--- src/rtl/fir_pkg.sv ---
// Shared FIR constants, sample/coefficient types and MAC FSM states.
package fir_pkg;
   localparam int FIR_NTAPS  = 8;
   localparam int FIR_DATA_W = 16;
   localparam int FIR_COEF_W = 16;

   typedef logic signed [FIR_DATA_W-1:0] sample_t;
   typedef logic signed [FIR_COEF_W-1:0] coef_t;

   // 0.125 on every tap: eight-point moving average
   localparam coef_t FIR_COEFFS_DEFAULT [FIR_NTAPS] = '{default: 16'sh1000};

   typedef enum logic [1:0] {
      IDLE,
      MAC,
      ROUND
   } fir_mac_state_e;
endpackage

--- src/rtl/fir_mac_seq_if.sv ---
// Tap-vector in / filtered-sample out handshake bundle.
interface fir_mac_seq_if
   import fir_pkg::*;
#(
   parameter int NTAPS  = FIR_NTAPS,
   parameter int DATA_W = FIR_DATA_W
);
   logic [NTAPS-1:0][DATA_W-1:0] taps_in;
   logic                         in_valid;
   logic                         in_ready;
   logic signed [DATA_W-1:0]     out_data;
   logic                         out_valid;

   modport master (
      output taps_in,
      output in_valid,
      input  in_ready,
      input  out_data,
      input  out_valid
   );

   modport slave (
      input  taps_in,
      input  in_valid,
      output in_ready,
      output out_data,
      output out_valid
   );
endinterface

--- src/rtl/fir_round_sat.sv ---
// Round-half-up arithmetic right shift, then clamp to OUT_W signed.
module fir_round_sat #(
   parameter int IN_W  = 35,
   parameter int OUT_W = 16,
   parameter int SHIFT = 15
) (
   input  logic signed [IN_W-1:0]  acc,
   output logic signed [OUT_W-1:0] y
);
   localparam logic signed [IN_W-1:0] HALF =
      {{(IN_W-SHIFT){1'b0}}, 1'b1, {(SHIFT-1){1'b0}}};
   localparam logic signed [IN_W-1:0] MAXV =
      {{(IN_W-OUT_W+1){1'b0}}, {(OUT_W-1){1'b1}}};
   localparam logic signed [IN_W-1:0] MINV =
      {{(IN_W-OUT_W+1){1'b1}}, {(OUT_W-1){1'b0}}};

   logic signed [IN_W-1:0] sh;

   // IN_W carries enough headroom that adding HALF cannot wrap
   always_comb begin
      sh = (acc + HALF) >>> SHIFT;
      if (sh > MAXV) begin
         y = MAXV[OUT_W-1:0];
      end else if (sh < MINV) begin
         y = MINV[OUT_W-1:0];
      end else begin
         y = sh[OUT_W-1:0];
      end
   end
endmodule

--- src/rtl/fir_mac_seq.sv ---
// Sequential FIR multiply-accumulate: one shared multiplier,
// one rounded/saturated result per NTAPS+2 cycles.
module fir_mac_seq
   import fir_pkg::*;
#(
   parameter int NTAPS  = FIR_NTAPS,
   parameter int DATA_W = FIR_DATA_W,
   parameter int COEF_W = FIR_COEF_W,
   parameter logic signed [COEF_W-1:0] COEFFS [NTAPS] = FIR_COEFFS_DEFAULT
) (
   input logic          clk,
   input logic          reset,
   fir_mac_seq_if.slave bus
);
   localparam int ACC_W  = DATA_W + COEF_W + $clog2(NTAPS);
   localparam int PROD_W = DATA_W + COEF_W;
   localparam int IDX_W  = $clog2(NTAPS);
   localparam logic [IDX_W-1:0] LAST = IDX_W'(NTAPS - 1);

   fir_mac_state_e               state_q, state_d;
   logic [NTAPS-1:0][DATA_W-1:0] snap_q, snap_d;
   logic signed [ACC_W-1:0]      acc_q, acc_d;
   logic [IDX_W-1:0]             idx_q, idx_d;
   logic signed [DATA_W-1:0]     dout_q, dout_d;
   logic                         oval_q, oval_d;

   logic signed [PROD_W-1:0] tap_x, coef_x, prod;
   logic signed [ACC_W-1:0]  prod_x;
   logic signed [DATA_W-1:0] rounded;

   // Both operands widened to the full product width before multiply
   always_comb begin
      tap_x  = {{COEF_W{snap_q[idx_q][DATA_W-1]}}, snap_q[idx_q]};
      coef_x = {{DATA_W{COEFFS[idx_q][COEF_W-1]}}, COEFFS[idx_q]};
      prod   = tap_x * coef_x;
      prod_x = {{(ACC_W-PROD_W){prod[PROD_W-1]}}, prod};
   end

   fir_round_sat #(
      .IN_W  (ACC_W),
      .OUT_W (DATA_W),
      .SHIFT (COEF_W - 1)
   ) u_round_sat (
      .acc (acc_q),
      .y   (rounded)
   );

   always_comb begin
      state_d = state_q;
      snap_d  = snap_q;
      acc_d   = acc_q;
      idx_d   = idx_q;
      dout_d  = dout_q;
      oval_d  = 1'b0;
      unique case (state_q)
         IDLE: begin
            if (bus.in_valid) begin
               snap_d  = bus.taps_in;
               acc_d   = '0;
               idx_d   = '0;
               state_d = MAC;
            end
         end
         MAC: begin
            acc_d = acc_q + prod_x;
            idx_d = idx_q + 1'b1;
            if (idx_q == LAST) begin
               state_d = ROUND;
            end
         end
         ROUND: begin
            dout_d  = rounded;
            oval_d  = 1'b1;
            state_d = IDLE;
         end
         default: state_d = IDLE;
      endcase
   end

   always_ff @(posedge clk or posedge reset) begin
      if (reset) begin
         state_q <= IDLE;
         snap_q  <= '0;
         acc_q   <= '0;
         idx_q   <= '0;
         dout_q  <= '0;
         oval_q  <= 1'b0;
      end else begin
         state_q <= state_d;
         snap_q  <= snap_d;
         acc_q   <= acc_d;
         idx_q   <= idx_d;
         dout_q  <= dout_d;
         oval_q  <= oval_d;
      end
   end

   assign bus.in_ready  = (state_q == IDLE);
   assign bus.out_data  = dout_q;
   assign bus.out_valid = oval_q;
endmodule

--- src/flat_wrapper.sv ---
// flat-port wrapper written by rule: the top's interface ports become plain ports
module fir_mac_seq_flat import fir_pkg::*;
#(
   parameter int NTAPS  = FIR_NTAPS,
   parameter int DATA_W = FIR_DATA_W,
   parameter int COEF_W = FIR_COEF_W,
   parameter logic signed [COEF_W-1:0] COEFFS [NTAPS] = FIR_COEFFS_DEFAULT
)
  (clk, reset, bus_taps_in, bus_in_valid, bus_in_ready, bus_out_data, bus_out_valid);
  fir_mac_seq_if #(.NTAPS(NTAPS), .DATA_W(DATA_W)) bus_i ();
  input logic clk;
  input logic reset;
  input wire logic [$bits(bus_i.taps_in)-1:0] bus_taps_in;
  input wire logic [$bits(bus_i.in_valid)-1:0] bus_in_valid;
  output wire logic [$bits(bus_i.in_ready)-1:0] bus_in_ready;
  output wire logic [$bits(bus_i.out_data)-1:0] bus_out_data;
  output wire logic [$bits(bus_i.out_valid)-1:0] bus_out_valid;
  assign bus_i.taps_in = bus_taps_in;
  assign bus_i.in_valid = bus_in_valid;
  assign bus_in_ready = bus_i.in_ready;
  assign bus_out_data = bus_i.out_data;
  assign bus_out_valid = bus_i.out_valid;
  fir_mac_seq #(.NTAPS(NTAPS), .DATA_W(DATA_W), .COEF_W(COEF_W), .COEFFS(COEFFS)) u_core (.clk(clk), .reset(reset), .bus(bus_i));
endmodule
--- config.mk ---
export PLATFORM = ihp-sg13g2
export DESIGN_NAME = fir_mac_seq_flat
export DESIGN_NICKNAME = d
export VERILOG_FILES = /design/src/rtl/fir_pkg.sv /design/src/rtl/fir_mac_seq_if.sv /design/src/rtl/fir_round_sat.sv /design/src/rtl/fir_mac_seq.sv /design/src/flat_wrapper.sv
export SDC_FILE = /design/constraint.sdc
export NUM_CORES = 1
export LEC_CHECK = 0
export BUFFER_PORTS_ARGS = -buffer_cell sg13g2_buf_4
export CORE_MARGIN = 25
export CORE_UTILIZATION = 45
export CTS_CLUSTER_SIZE = 5
export DETAILED_ROUTE_END_ITERATION = 12
export GPL_TIMING_DRIVEN = 0
export PLACE_DENSITY = 0.69
export SLEW_MARGIN = 20
export SYNTH_ARGS = -nofsm -noshare
export SYNTH_HDL_FRONTEND = slang
export SYNTH_SLANG_ARGS = --single-unit
--- constraint.sdc ---
create_clock -name clk -period 3.8 [get_ports clk]
set_input_delay 0.76 -clock clk [delete_from_list [all_inputs] [get_ports clk]]
set_output_delay 0.76 -clock clk [all_outputs]
set_load 0.02 [all_outputs]
==> summary.md, run 1 <==
| Metric | Value |
|---|---|
| Metal2 WL | ~20000 um |
| Vias per Instance | 6.31 |
| Top sig layer | Metal5 |
| Inserted Diodes | 0 |
| Remaining Overflow, GRT | 0 |
| Clock sink total | 173 |
| Worst path required time | 4.06 ns |
| Syn_nets | 1016 |
| Hold Crit Class | reg -> reg |
| Tmin final | 3.34 ns |
| Crit-path cells | buf_16 > buf_1 > buf_16 > buf_4 > buf_1 > mux4_1 > mux2_1 > buf_2 > buf_1 > nand3_1 > a21oi_1 > o21ai_1 > and2_1 > a221oi_1 > buf_1 > a21o_1 > buf_2 > o21ai_1 > a21oi_1 > a21o_1 |
| DP HPWL | 32600 um |
| GRT Total Usage | 8.78% |
| Starting density of the core | 46.3% |
| Die span in x | 248 um |
| # DRC | 0 |
| Failing checks | max-fanout violations |
| Placement Rows | 51 |
| Metal4 wire length | 1070 um |
| Tightest Pin Transition | 0.417 ns |
| Max stage delay on crit path | between 0.3 and 0.4 ns |
| Synth top area share | between 40% and 50% |
| Worst slack, placed | 0.524 ns |
| Root Driver | buf_8 |
| Setup TNS | 0 ns |
| Top-count cell post-synth | dfrbpq_1 |
| Synth warnings | 1 |
| Achievable Freq | 300 MHz |
| Setup bufs post-CTS | 0 |
| Routed WL | 40700 um |
| I/O pin count | 149 |
| Longest Clk Path Bufs | 3 |
| Crit path buffers/inverters | 9 |
| Final setup violation count | 0 |
| Synth-to-Final Area Change | 24.3% |
| Total CTS buffers | 49 |
| Top delay family on crit path | buffers and inverters |
| Worst rel slew slack | 83.4% |
| Status | complete, but fails checks |
| Vias | 7397 |
| Final-stage net count | approximately 1300 |
| Syn Area/Cell | 19.9 um2 |
| Hold path endpoint | u_core.bus.out_data[15] |
| R2r endpoint | u_core.acc_q[32] |
| H-tree Lvls | 5 |
| Post-cts sizing count | 0 |
| Max-Cap Viols | 0 |
| Detailed-router iteration count before antenna repair | 4 |
| Clock latency on the worst-skew pair | ~0.37 ns |
| Tap Cells | 0 |
| Metal3 wire length | 19400 um |
| Top post-synthesis cells by area | dfrbpq_1, mux2_1, mux4_1, xnor2_1, nand2_1 |
| Share of cells above drive strength 1 | 20.1% |
| Port Buffer Count | between 100 and 150 |
| Sequential fraction of the synthesis area | between 40% and 50% |
| Clk pin slew, worst setup/hold paths | 0.03 ns |
| Synth cell count leaders | dfrbpq_1, mux2_1, nand2_1 |
| Hold depth | 2 |
| Setup ws final | 0.464 ns |
| Reg-to-reg slack, setup | 0.46 ns |
| CORE AREA | between 0.03 and 0.04 mm2 |
| Synth Flop Type | dfrbpq_1 |
| Vias in the first global route | 7975 |
| Slew Viols, Final | 0 |
| Post-synth top area cell | dfrbpq_1 |
| CP Launch Type | register |
| RSZ-0062 raised after global routing | false |
| Antenna-violating nets left | 0 |
| Final Wtd Congestion | 0.542 |
| Hold buffers post-CTS | 0 |
| Most frequent CP cell | buf_1 |
| Antenna violations before repair | 0 |
| Worst hold path startpoint | u_core.bus.out_data[15] |
| Final worst-path cycle share | 87.8% |
| Cell Area, Synth | 0.0176 mm2 |
| Worst reg2reg path depth | 20 |
| Post-DR wirelength/cell | 34.7 um |
| Final setup skew | between 0.007 and 0.008 ns |
| Seq cells post-synth | 173 |
| CTS tree | built |
| CP max stage cell | buf_1 |
| WP data arrival | about 3.6 ns |
| Drt first-iter violations | 447 |
| First-pass GRT wire length | 60200 um |
| Die area | 0.0614 mm2 |
| Kind of end point of the critical path | register |
| Die boundary height | 248 um |
| Critical path peak fanout | 8 |
| Hold Slack | 0.284 ns |
| Max-fanout violation count | 1 |
| Largest net degree at the start of global routing | 17 |
| Final hold viol count | 0 |
| Synth cell types | 36 |
| Mapped Cells | 885 |
| Critical path type | reg -> reg |
| Reg2reg start | u_core.idx_q[0] |
-- state kept, by name, summed over array words and instances, names as in the netlist --
name,count
u_core.acc_q,23
u_core.bus.out_data,16
u_core.bus.out_valid,1
u_core.idx_q,3
u_core.snap_q,128
u_core.state_q,2
-- worst min-delay path: stages, from the launching register on --
cell      delay, ns
dfrbpq_1       0.18
nand2_1        0.04
o21ai_1        0.04
-- metal layers --
layer	GRT usage, %	vias to the layer above
Metal4	0	5
Metal3	15.1	115
Metal5	0	-
Metal1	-	3842
Metal2	20.6	3435
-- placed cells by master (no fill, tap or decap), types with 2 or more instances in the layout --
cell      Yosys  final
and3_1        6      6
nand3b_1      8      8
nand2_1      60     60
a22oi_1      22     22
nor3_1        8      8
nor2b_1       7      7
buf_1        48    125
or4_1         2      2
nor2_2        2      2
nor4_1        2      2
mux2_1      168    168
dfrbpq_1    173    173
nand2b_1     12     12
mux2_2        2      2
or2_1        10     10
o21ai_1      48     48
inv_1        40     52
mux4_1       26     26
nand4_1       5      5
nand3_1      31     31
buf_2        18     18
xor2_1       11     11
or3_1         4      4
a21oi_2       2      2
buf_4         4    152
and2_1       17     17
buf_16        4     20
xnor2_1      36     36
and4_1        4      4
nor2_1       42     42
a21o_1       13     13
buf_8         4     37
a21oi_1      31     31
a221oi_1     13     13
-- worst max-delay path by stage --
| stage | from | end | slack [ns] | cells after the start |
|---|---|---|---|---|
| after floorplan | reset | u_core.acc_q[12] | 1.34 | 1 |
| after global placement | reset | u_core.snap_q[109] | 0.62 | 2 |
| after detailed placement | u_core.idx_q[0] | u_core.acc_q[32] | 0.52 | 19 |
| after CTS | u_core.idx_q[0] | u_core.acc_q[32] | 0.51 | 19 |
| after global routing | u_core.idx_q[0] | u_core.acc_q[32] | 0.27 | 20 |
| final | u_core.idx_q[0] | u_core.acc_q[32] | 0.46 | 20 |
-- per-stage QoR --
| step | cell area, um2 | utilization, % | std cells |
|---|---|---|---|
| 2_1_floorplan | 17600 | - | 885 |
| 3_3_place_gp | 19800 | 51.9 | 1033 |
| 3_5_place_dp | 20300 | 53.4 | 1110 |
| 4_1_cts | 21900 | 57.5 | 1172 |
| 5_1_grt | 21900 | 57.5 | 1172 |
| 6_report | 21900 | 57.5 | 1172 |
-- layout make-up --
cell class                      instances  area (um2)
Buffer                                 78         846
Clock buffer                           49        1500
Clock inverter                         13        70.8
Fill cell                            1935       16100
Inverter                               40         220
Multi-Input combinational cell        594        8060
Sequential cell                       173        8480
Timing Repair Buffer                  225        2710
-- cell families after synthesis --
family	Yosys count	share of synthesized area, %
multiplexers	196	23.2
flip-flops	173	48.2
AND/OR/NAND/NOR	222	11.2
AO/OA/AOI/OAI	129	7.60
buffers and inverters	118	6.04
XOR/XNOR	47	3.88
Power of run 1 is not shown: default switching activity piles up to over one toggle a cycle in this logic, so the estimate is an artifact.
==> run 2, diff against run 1 <==
--- a/config.mk
+++ b/config.mk
@@ -6,11 +6,13 @@
 export NUM_CORES = 1
 export LEC_CHECK = 0
 export BUFFER_PORTS_ARGS = -buffer_cell sg13g2_buf_4
+export CAP_MARGIN = 20
 export CORE_MARGIN = 25
 export CORE_UTILIZATION = 45
 export CTS_CLUSTER_SIZE = 5
 export DETAILED_ROUTE_END_ITERATION = 12
 export GPL_TIMING_DRIVEN = 0
+export MAX_ROUTING_LAYER = Metal4
 export PLACE_DENSITY = 0.69
 export SLEW_MARGIN = 20
 export SYNTH_ARGS = -nofsm -noshare
==> run 2 against run 1 <==
  * Register-to-register slack hardly changed
  * The run still ends with max-fanout violations unresolved
  * Maximum frequency is essentially flat
  * Sequential share of layout area unchanged
  * Worst setup slack worse by 0.0014 ns
  * First-iteration DRC count grew 5.8%
  * Design area did not move
  * Sequential cell count stayed put
  * Global-route usage rose by 3.4 points
==> summary.md, run 2 (synthesized netlist as in run 1, its figures left out) <==
| Metric | Value |
|---|---|
| Tmin final | approximately 3.3 ns |
| Detailed-router iteration count before antenna repair | 4 |
| Achievable Freq | 300 MHz |
| Drt first-iter violations | between 400 and 500 |
| Vias in the first global route | 8022 |
| Hold buffers post-CTS | 0 |
| Most common cell after layout, fill and taps aside | dfrbpq_1 |
| Die area | 0.0614 mm2 |
| Metal3 wire length | 19600 um |
| DP HPWL | 32600 um |
| Root Driver | buf_8 |
| Most frequent cells in the layout | dfrbpq_1, mux2_1, buf_4, buf_1, nand2_1 |
| Clock latency on the worst-skew pair | 0.37 ns |
| Reg-to-reg slack, setup | about 0.46 ns |
| Fillers | ~1900 |
| Critical path capture point | u_core.acc_q[32] |
| Clk pin slew, worst setup/hold paths | 0.03 ns |
| Final setup violation count | 0 |
| Tightest Pin Transition | approximately 0.46 ns |
| # DRC | 0 |
| Post-cts sizing count | 0 |
| Final hold viol count | 0 |
| Tap Cells | 0 |
| Worst path required time | 4.05 ns |
| Hold Crit Class | reg -> reg |
| Total CTS buffers | 49 |
| I/O pin count | between 100 and 150 |
| Placement Rows | 51 |
| Antenna-violating nets left | 0 |
| Vias | 7477 |
| Port Buffer Count | about 150 |
| Vias per Instance | 6.38 |
| Synth-to-Final Area Change | 24.3% |
| CP Launch Type | register |
| Metal4 wire length | between 700 and 800 um |
| Placed cell area | between 0.02 and 0.025 mm2 |
| Max FFs per register | roughly 130 |
| GRT Total Usage | 12.1% |
| Die boundary height | 248 um |
| Share of cells above drive strength 1 | 20.1% |
| Setup bufs post-CTS | 0 |
| Max-Cap Viols | 0 |
| CORE AREA | 0.0380 mm2 |
| Reg2reg start | u_core.idx_q[0] |
| CP startpoint | u_core.idx_q[0] |
| Starting density of the core | 46.3% |
| Slew Viols, Final | 0 |
| Worst rel slew slack | 81.5% |
| Critical path peak fanout | 8 |
| Die span in x | 248 um |
| First-pass GRT wire length | 60300 um |
| Failing checks | max-fanout violations |
| Final core occ | a little under three fifths |
| Final Cell Area | 0.0219 mm2 |
| Worst reg2reg path depth | 19 |
| Final worst-path cycle share | 87.8% |
| Status | complete, but fails checks |
| Final Wtd Congestion | 0.675 |
| Critical path type | reg -> reg |
| Max-fanout violation count | 1 |
| CTS tree | built |
| Final-stage net count | 1292 |
| Clock sink total | 173 |
| Routed WL | roughly 41000 um |
| Remaining Overflow, GRT | 0 |
| WP data arrival | 3.59 ns |
| Longest Clk Path Bufs | 3 |
| H-tree Lvls | 5 |
| Inserted Diodes | 0 |
| Metal2 WL | 20400 um |
| Largest net degree at the start of global routing | 17 |
| Post-DR wirelength/cell | 34.8 um |
| Kind of end point of the critical path | register |
| R2r endpoint | u_core.acc_q[32] |
| RSZ-0062 raised after global routing | false |
| Most flops, register | u_core.snap_q |
| Setup TNS | 0 ns |
| Antenna violations before repair | 0 |
| Final setup skew | 0.00814 ns |
[run 2: how the worst min path moves through the flow]
stage,from,to,cells past startpoint
4_1_cts,u_core.bus.out_data[15],u_core.bus.out_data[15],2
3_3_place_gp,u_core.bus.out_data[15],u_core.bus.out_data[15],2
2_1_floorplan,u_core.acc_q[33],u_core.acc_q[33],1
6_report,u_core.bus.out_data[15],u_core.bus.out_data[15],2
5_1_grt,u_core.bus.out_data[7],u_core.bus.out_data[7],2
3_5_place_dp,u_core.bus.out_data[15],u_core.bus.out_data[15],2
[run 2: worst max-delay path, cell delays in order (launching register included)]
cell and delay, ns:
dfrbpq_1 0.21, buf_16 0.09, buf_1 0.31, buf_16 0.17
buf_4 0.09, buf_1 0.29, mux4_1 0.21, mux2_1 0.13
buf_2 0.10, buf_1 0.17, nand3_1 0.12, a21oi_1 0.22
o21ai_1 0.19, and2_1 0.11, a221oi_1 0.12, buf_1 0.16
a21oi_2 0.12, nand3b_1 0.14, mux2_1 0.15, a21o_1 0.10
[run 2: layout make-up]
class                           instances  area [um2]  share of cell area (%)
Sequential cell                       173        8480                    38.7
Timing Repair Buffer                  225        2710                    12.4
Buffer                                 78         846                    3.86
Multi-Input combinational cell        594        8060                    36.8
Clock buffer                           49        1500                    6.87
Clock inverter                         13        70.8                   0.323
Inverter                               40         220                    1.00
[run 2: through the flow]
| step | cells | hold slack (ns) | setup WS [ns] |
|---|---|---|---|
| 2_1_floorplan | 885 | 0.270 | 1.34 |
| 3_3_place_gp | 1033 | 0.279 | 0.624 |
| 3_5_place_dp | 1110 | 0.281 | 0.524 |
| 4_1_cts | 1172 | 0.290 | 0.507 |
| 5_1_grt | 1172 | 0.311 | 0.269 |
| 6_report | 1172 | 0.284 | 0.462 |
[run 2: per-layer routing]
metal / global-route usage (%) / vias up / share of wire [%]
Metal5: - / - / 0
Metal4: 0.0633 / 0 / 1.8
Metal3: 15.0 / 121 / 48
Metal2: 20.5 / 3510 / 50
Metal1: - / 3846 / -
Power of run 2 is left out for the same reason.
==> run 3, diff against run 2 <==
--- a/config.mk
+++ b/config.mk
@@ -5,15 +5,15 @@
 export SDC_FILE = /design/constraint.sdc
 export NUM_CORES = 1
 export LEC_CHECK = 0
-export BUFFER_PORTS_ARGS = -buffer_cell sg13g2_buf_4
 export CAP_MARGIN = 20
 export CORE_MARGIN = 25
 export CORE_UTILIZATION = 45
 export CTS_CLUSTER_SIZE = 5
 export DETAILED_ROUTE_END_ITERATION = 12
+export DONT_BUFFER_PORTS = 1
+export GPL_ROUTABILITY_DRIVEN = 0
 export GPL_TIMING_DRIVEN = 0
 export MAX_ROUTING_LAYER = Metal4
-export PLACE_DENSITY = 0.69
 export SLEW_MARGIN = 20
 export SYNTH_ARGS = -nofsm -noshare
 export SYNTH_HDL_FRONTEND = slang
==> constraint.sdc (replaced) <==
create_clock -name clk -period 3.5 [get_ports clk]
set_input_delay 0.7 -clock clk [delete_from_list [all_inputs] [get_ports clk]]
set_output_delay 0.7 -clock clk [all_outputs]
set_load 0.02 [all_outputs]
==> run 3 against run 2 <==
  * The flow still finishes with violations (max-fanout violations)
  * Register-to-register slack got worse by 0.14 ns
  * Maximum frequency up 4.9%
  * Critical path depth is the same
  * First-iteration DRC count is 30% lower
  * Critical path type unchanged
  * Worst setup slack got worse by 0.14 ns
  * Utilization is 5.6 points lower
  * Design area decreased by 9.7%
  * Highest routed layer unchanged
  * Count of clock-buffer cells in the layout did not move
  * Global-route usage is 0.49 points lower
  * Non-clock buffer count shrank 146
  * Via count decreased by 7.4%
  * Critical endpoint unchanged
  * Hold slack better by 0.025 ns
==> summary.md, run 3 (synthesized netlist as in run 1, its figures left out) <==
| Metric | Value |
|---|---|
| Worst rel slew slack | roughly 80% |
| Starting density of the core | 46.3% |
| Antenna-violating nets left | 0 |
| Detailed-router iteration count before antenna repair | 4 |
| Final hold viol count | 0 |
| Longest Clk Path Bufs | 3 |
| Max FFs per register | 128 |
| Die boundary height | 248 um |
| Die span in x | 248 um |
| Remaining Overflow, GRT | 0 |
| Metal4 wire length | 751 um |
| Hold Crit Class | reg -> reg |
| Final worst-path cycle share | slightly above 90% |
| I/O pin count | about 150 |
| Footprint of the multi-input gates | 0.00806 mm2 |
| Routed WL | between 30000 and 40000 um |
| Seq. cell area | around 0.0085 mm2 |
| Most frequent cells in the layout | dfrbpq_1, mux2_1, buf_1, nand2_1, inv_1 |
| Slew Viols, Final | 0 |
| Critical path capture point | u_core.acc_q[32] |
| Clock sink total | 173 |
| Max stage delay on crit path | around 0.28 ns |
| Clk pin slew, worst setup/hold paths | 0.03 ns |
| Most frequent CP cell | buf_1 |
| Fillers | ~2000 |
| Tightest Pin Transition | ~0.5 ns |
| Worst path required time | roughly 3.8 ns |
| Most flops, register | u_core.snap_q |
| Post-DR wirelength/cell | 38.1 um |
| Max-Cap Viols | 0 |
| Total CTS buffers | 49 |
| CORE AREA | 0.0380 mm2 |
| Drt first-iter violations | around 330 |
| GRT Total Usage | 11.7% |
| Reg-to-reg slack, setup | 0.32 ns |
| Status | complete, but fails checks |
| Final-stage net count | around 1100 |
| Most common cell after layout, fill and taps aside | dfrbpq_1 |
| R2r endpoint | u_core.acc_q[32] |
| Synth-to-Final Area Change | 12.2% |
| Placement Rows | 51 |
| Root Driver | buf_8 |
| Clock latency on the worst-skew pair | 0.38 ns |
| Vias | 6925 |
| Crit-path cells | buf_16 > buf_2 > buf_16 > buf_4 > buf_1 > mux4_1 > mux2_1 > buf_2 > buf_1 > nand3_1 > a21oi_1 > o21ai_1 > and2_1 > a221oi_1 > buf_1 > a21oi_2 > nand3b_1 > mux2_1 > a21o_1 |
| Tap Cells | 0 |
| CP Launch Type | register |
| CP max stage cell | buf_1 |
| Setup bufs post-CTS | 0 |
| DP HPWL | 31000 um |
| WP data arrival | 3.43 ns |
| Hold Slack | 0.309 ns |
| Critical path peak fanout | 8 |
| Setup TNS | 0 ns |
| Largest net degree at the start of global routing | 17 |
| CTS tree | built |
| Reg2reg start | u_core.idx_q[0] |
| Worst reg2reg path depth | 19 |
| H-tree Lvls | 5 |
| Final setup violation count | 0 |
| Metal2 WL | 19800 um |
| Achievable Freq | 314 MHz |
| CP startpoint | u_core.idx_q[0] |
| Top sig layer | Metal4 |
| Inserted Diodes | 0 |
| RSZ-0062 raised after global routing | false |
| Hold buffers post-CTS | 0 |
| Die area | 0.0614 mm2 |
| Port Buffer Count | 0 |
| Failing checks | max-fanout violations |
| # DRC | 0 |
| Kind of end point of the critical path | register |
| Final setup skew | 0.0151 ns |
| Vias per Instance | 6.75 |
| Critical path type | reg -> reg |
| Metal3 wire length | 18500 um |
| First-pass GRT wire length | 57700 um |
| Vias in the first global route | 7473 |
| Tmin final | roughly 3.2 ns |
| Antenna violations before repair | 0 |
| Max-fanout violation count | 1 |
| Share of cells above drive strength 1 | around 8.8% |
[run 3: worst max-delay path, delay by kind of cell, from the launching register on]
family / cells / cell delay, ns
AO/OA/AOI/OAI: 5 / 0.77
buffers and inverters: 8 / 1.23
flip-flops: 1 / 0.21
multiplexers: 3 / 0.47
AND/OR/NAND/NOR: 3 / 0.38
[run 3: final cells by class]
type | count | share of cell area [%]
clock inverter | 13 | 0.358
timing repair buffer | 79 | 2.92
multi-input combinational | 594 | 40.8
buffer | 78 | 4.28
sequential | 173 | 42.9
inverter | 40 | 1.11
clock buffer | 49 | 7.61
[run 3: routing by layer]
metal,up-vias,global-route usage [%]
Metal1,3556,-
Metal2,3285,19.8
Metal3,84,14.3
Metal4,0,0.0914
Metal5,-,-
[run 3: worst min-delay path by stage]
| stage | startpoint | endpoint | slack [ns] | cells past startpoint |
|---|---|---|---|---|
| final | u_core.acc_q[33] | u_core.acc_q[33] | 0.31 | 1 |
| after global routing | u_core.snap_q[44] | u_core.snap_q[44] | 0.33 | 1 |
| after CTS | u_core.acc_q[33] | u_core.acc_q[33] | 0.31 | 1 |
| after detailed placement | u_core.acc_q[33] | u_core.acc_q[33] | 0.30 | 1 |
| after global placement | u_core.acc_q[33] | u_core.acc_q[33] | 0.30 | 1 |
| after floorplan | u_core.acc_q[33] | u_core.acc_q[33] | 0.27 | 1 |
[run 3: stage by stage]
stage | setup WS (ns) | area [um2] | utilization [%] | instances
6_report | 0.317 | 19800 | 51.9 | 1026
2_1_floorplan | 1.10 | 17600 | - | 885
3_5_place_dp | 0.221 | 18200 | 47.8 | 964
4_1_cts | 0.211 | 19800 | 51.9 | 1026
5_1_grt | 0.0822 | 19800 | 51.9 | 1026
3_3_place_gp | 0.485 | 17600 | 46.3 | 885
[run 3: repair_timing]
| action | in CTS | in global routing |
|---|---|---|
| gates resized for setup | 0 | 2 |
| hold endpoints to repair | 0 | 0 |
| setup endpoints to repair | 0 | 2 |
Power of run 3 is left out for the same reason.
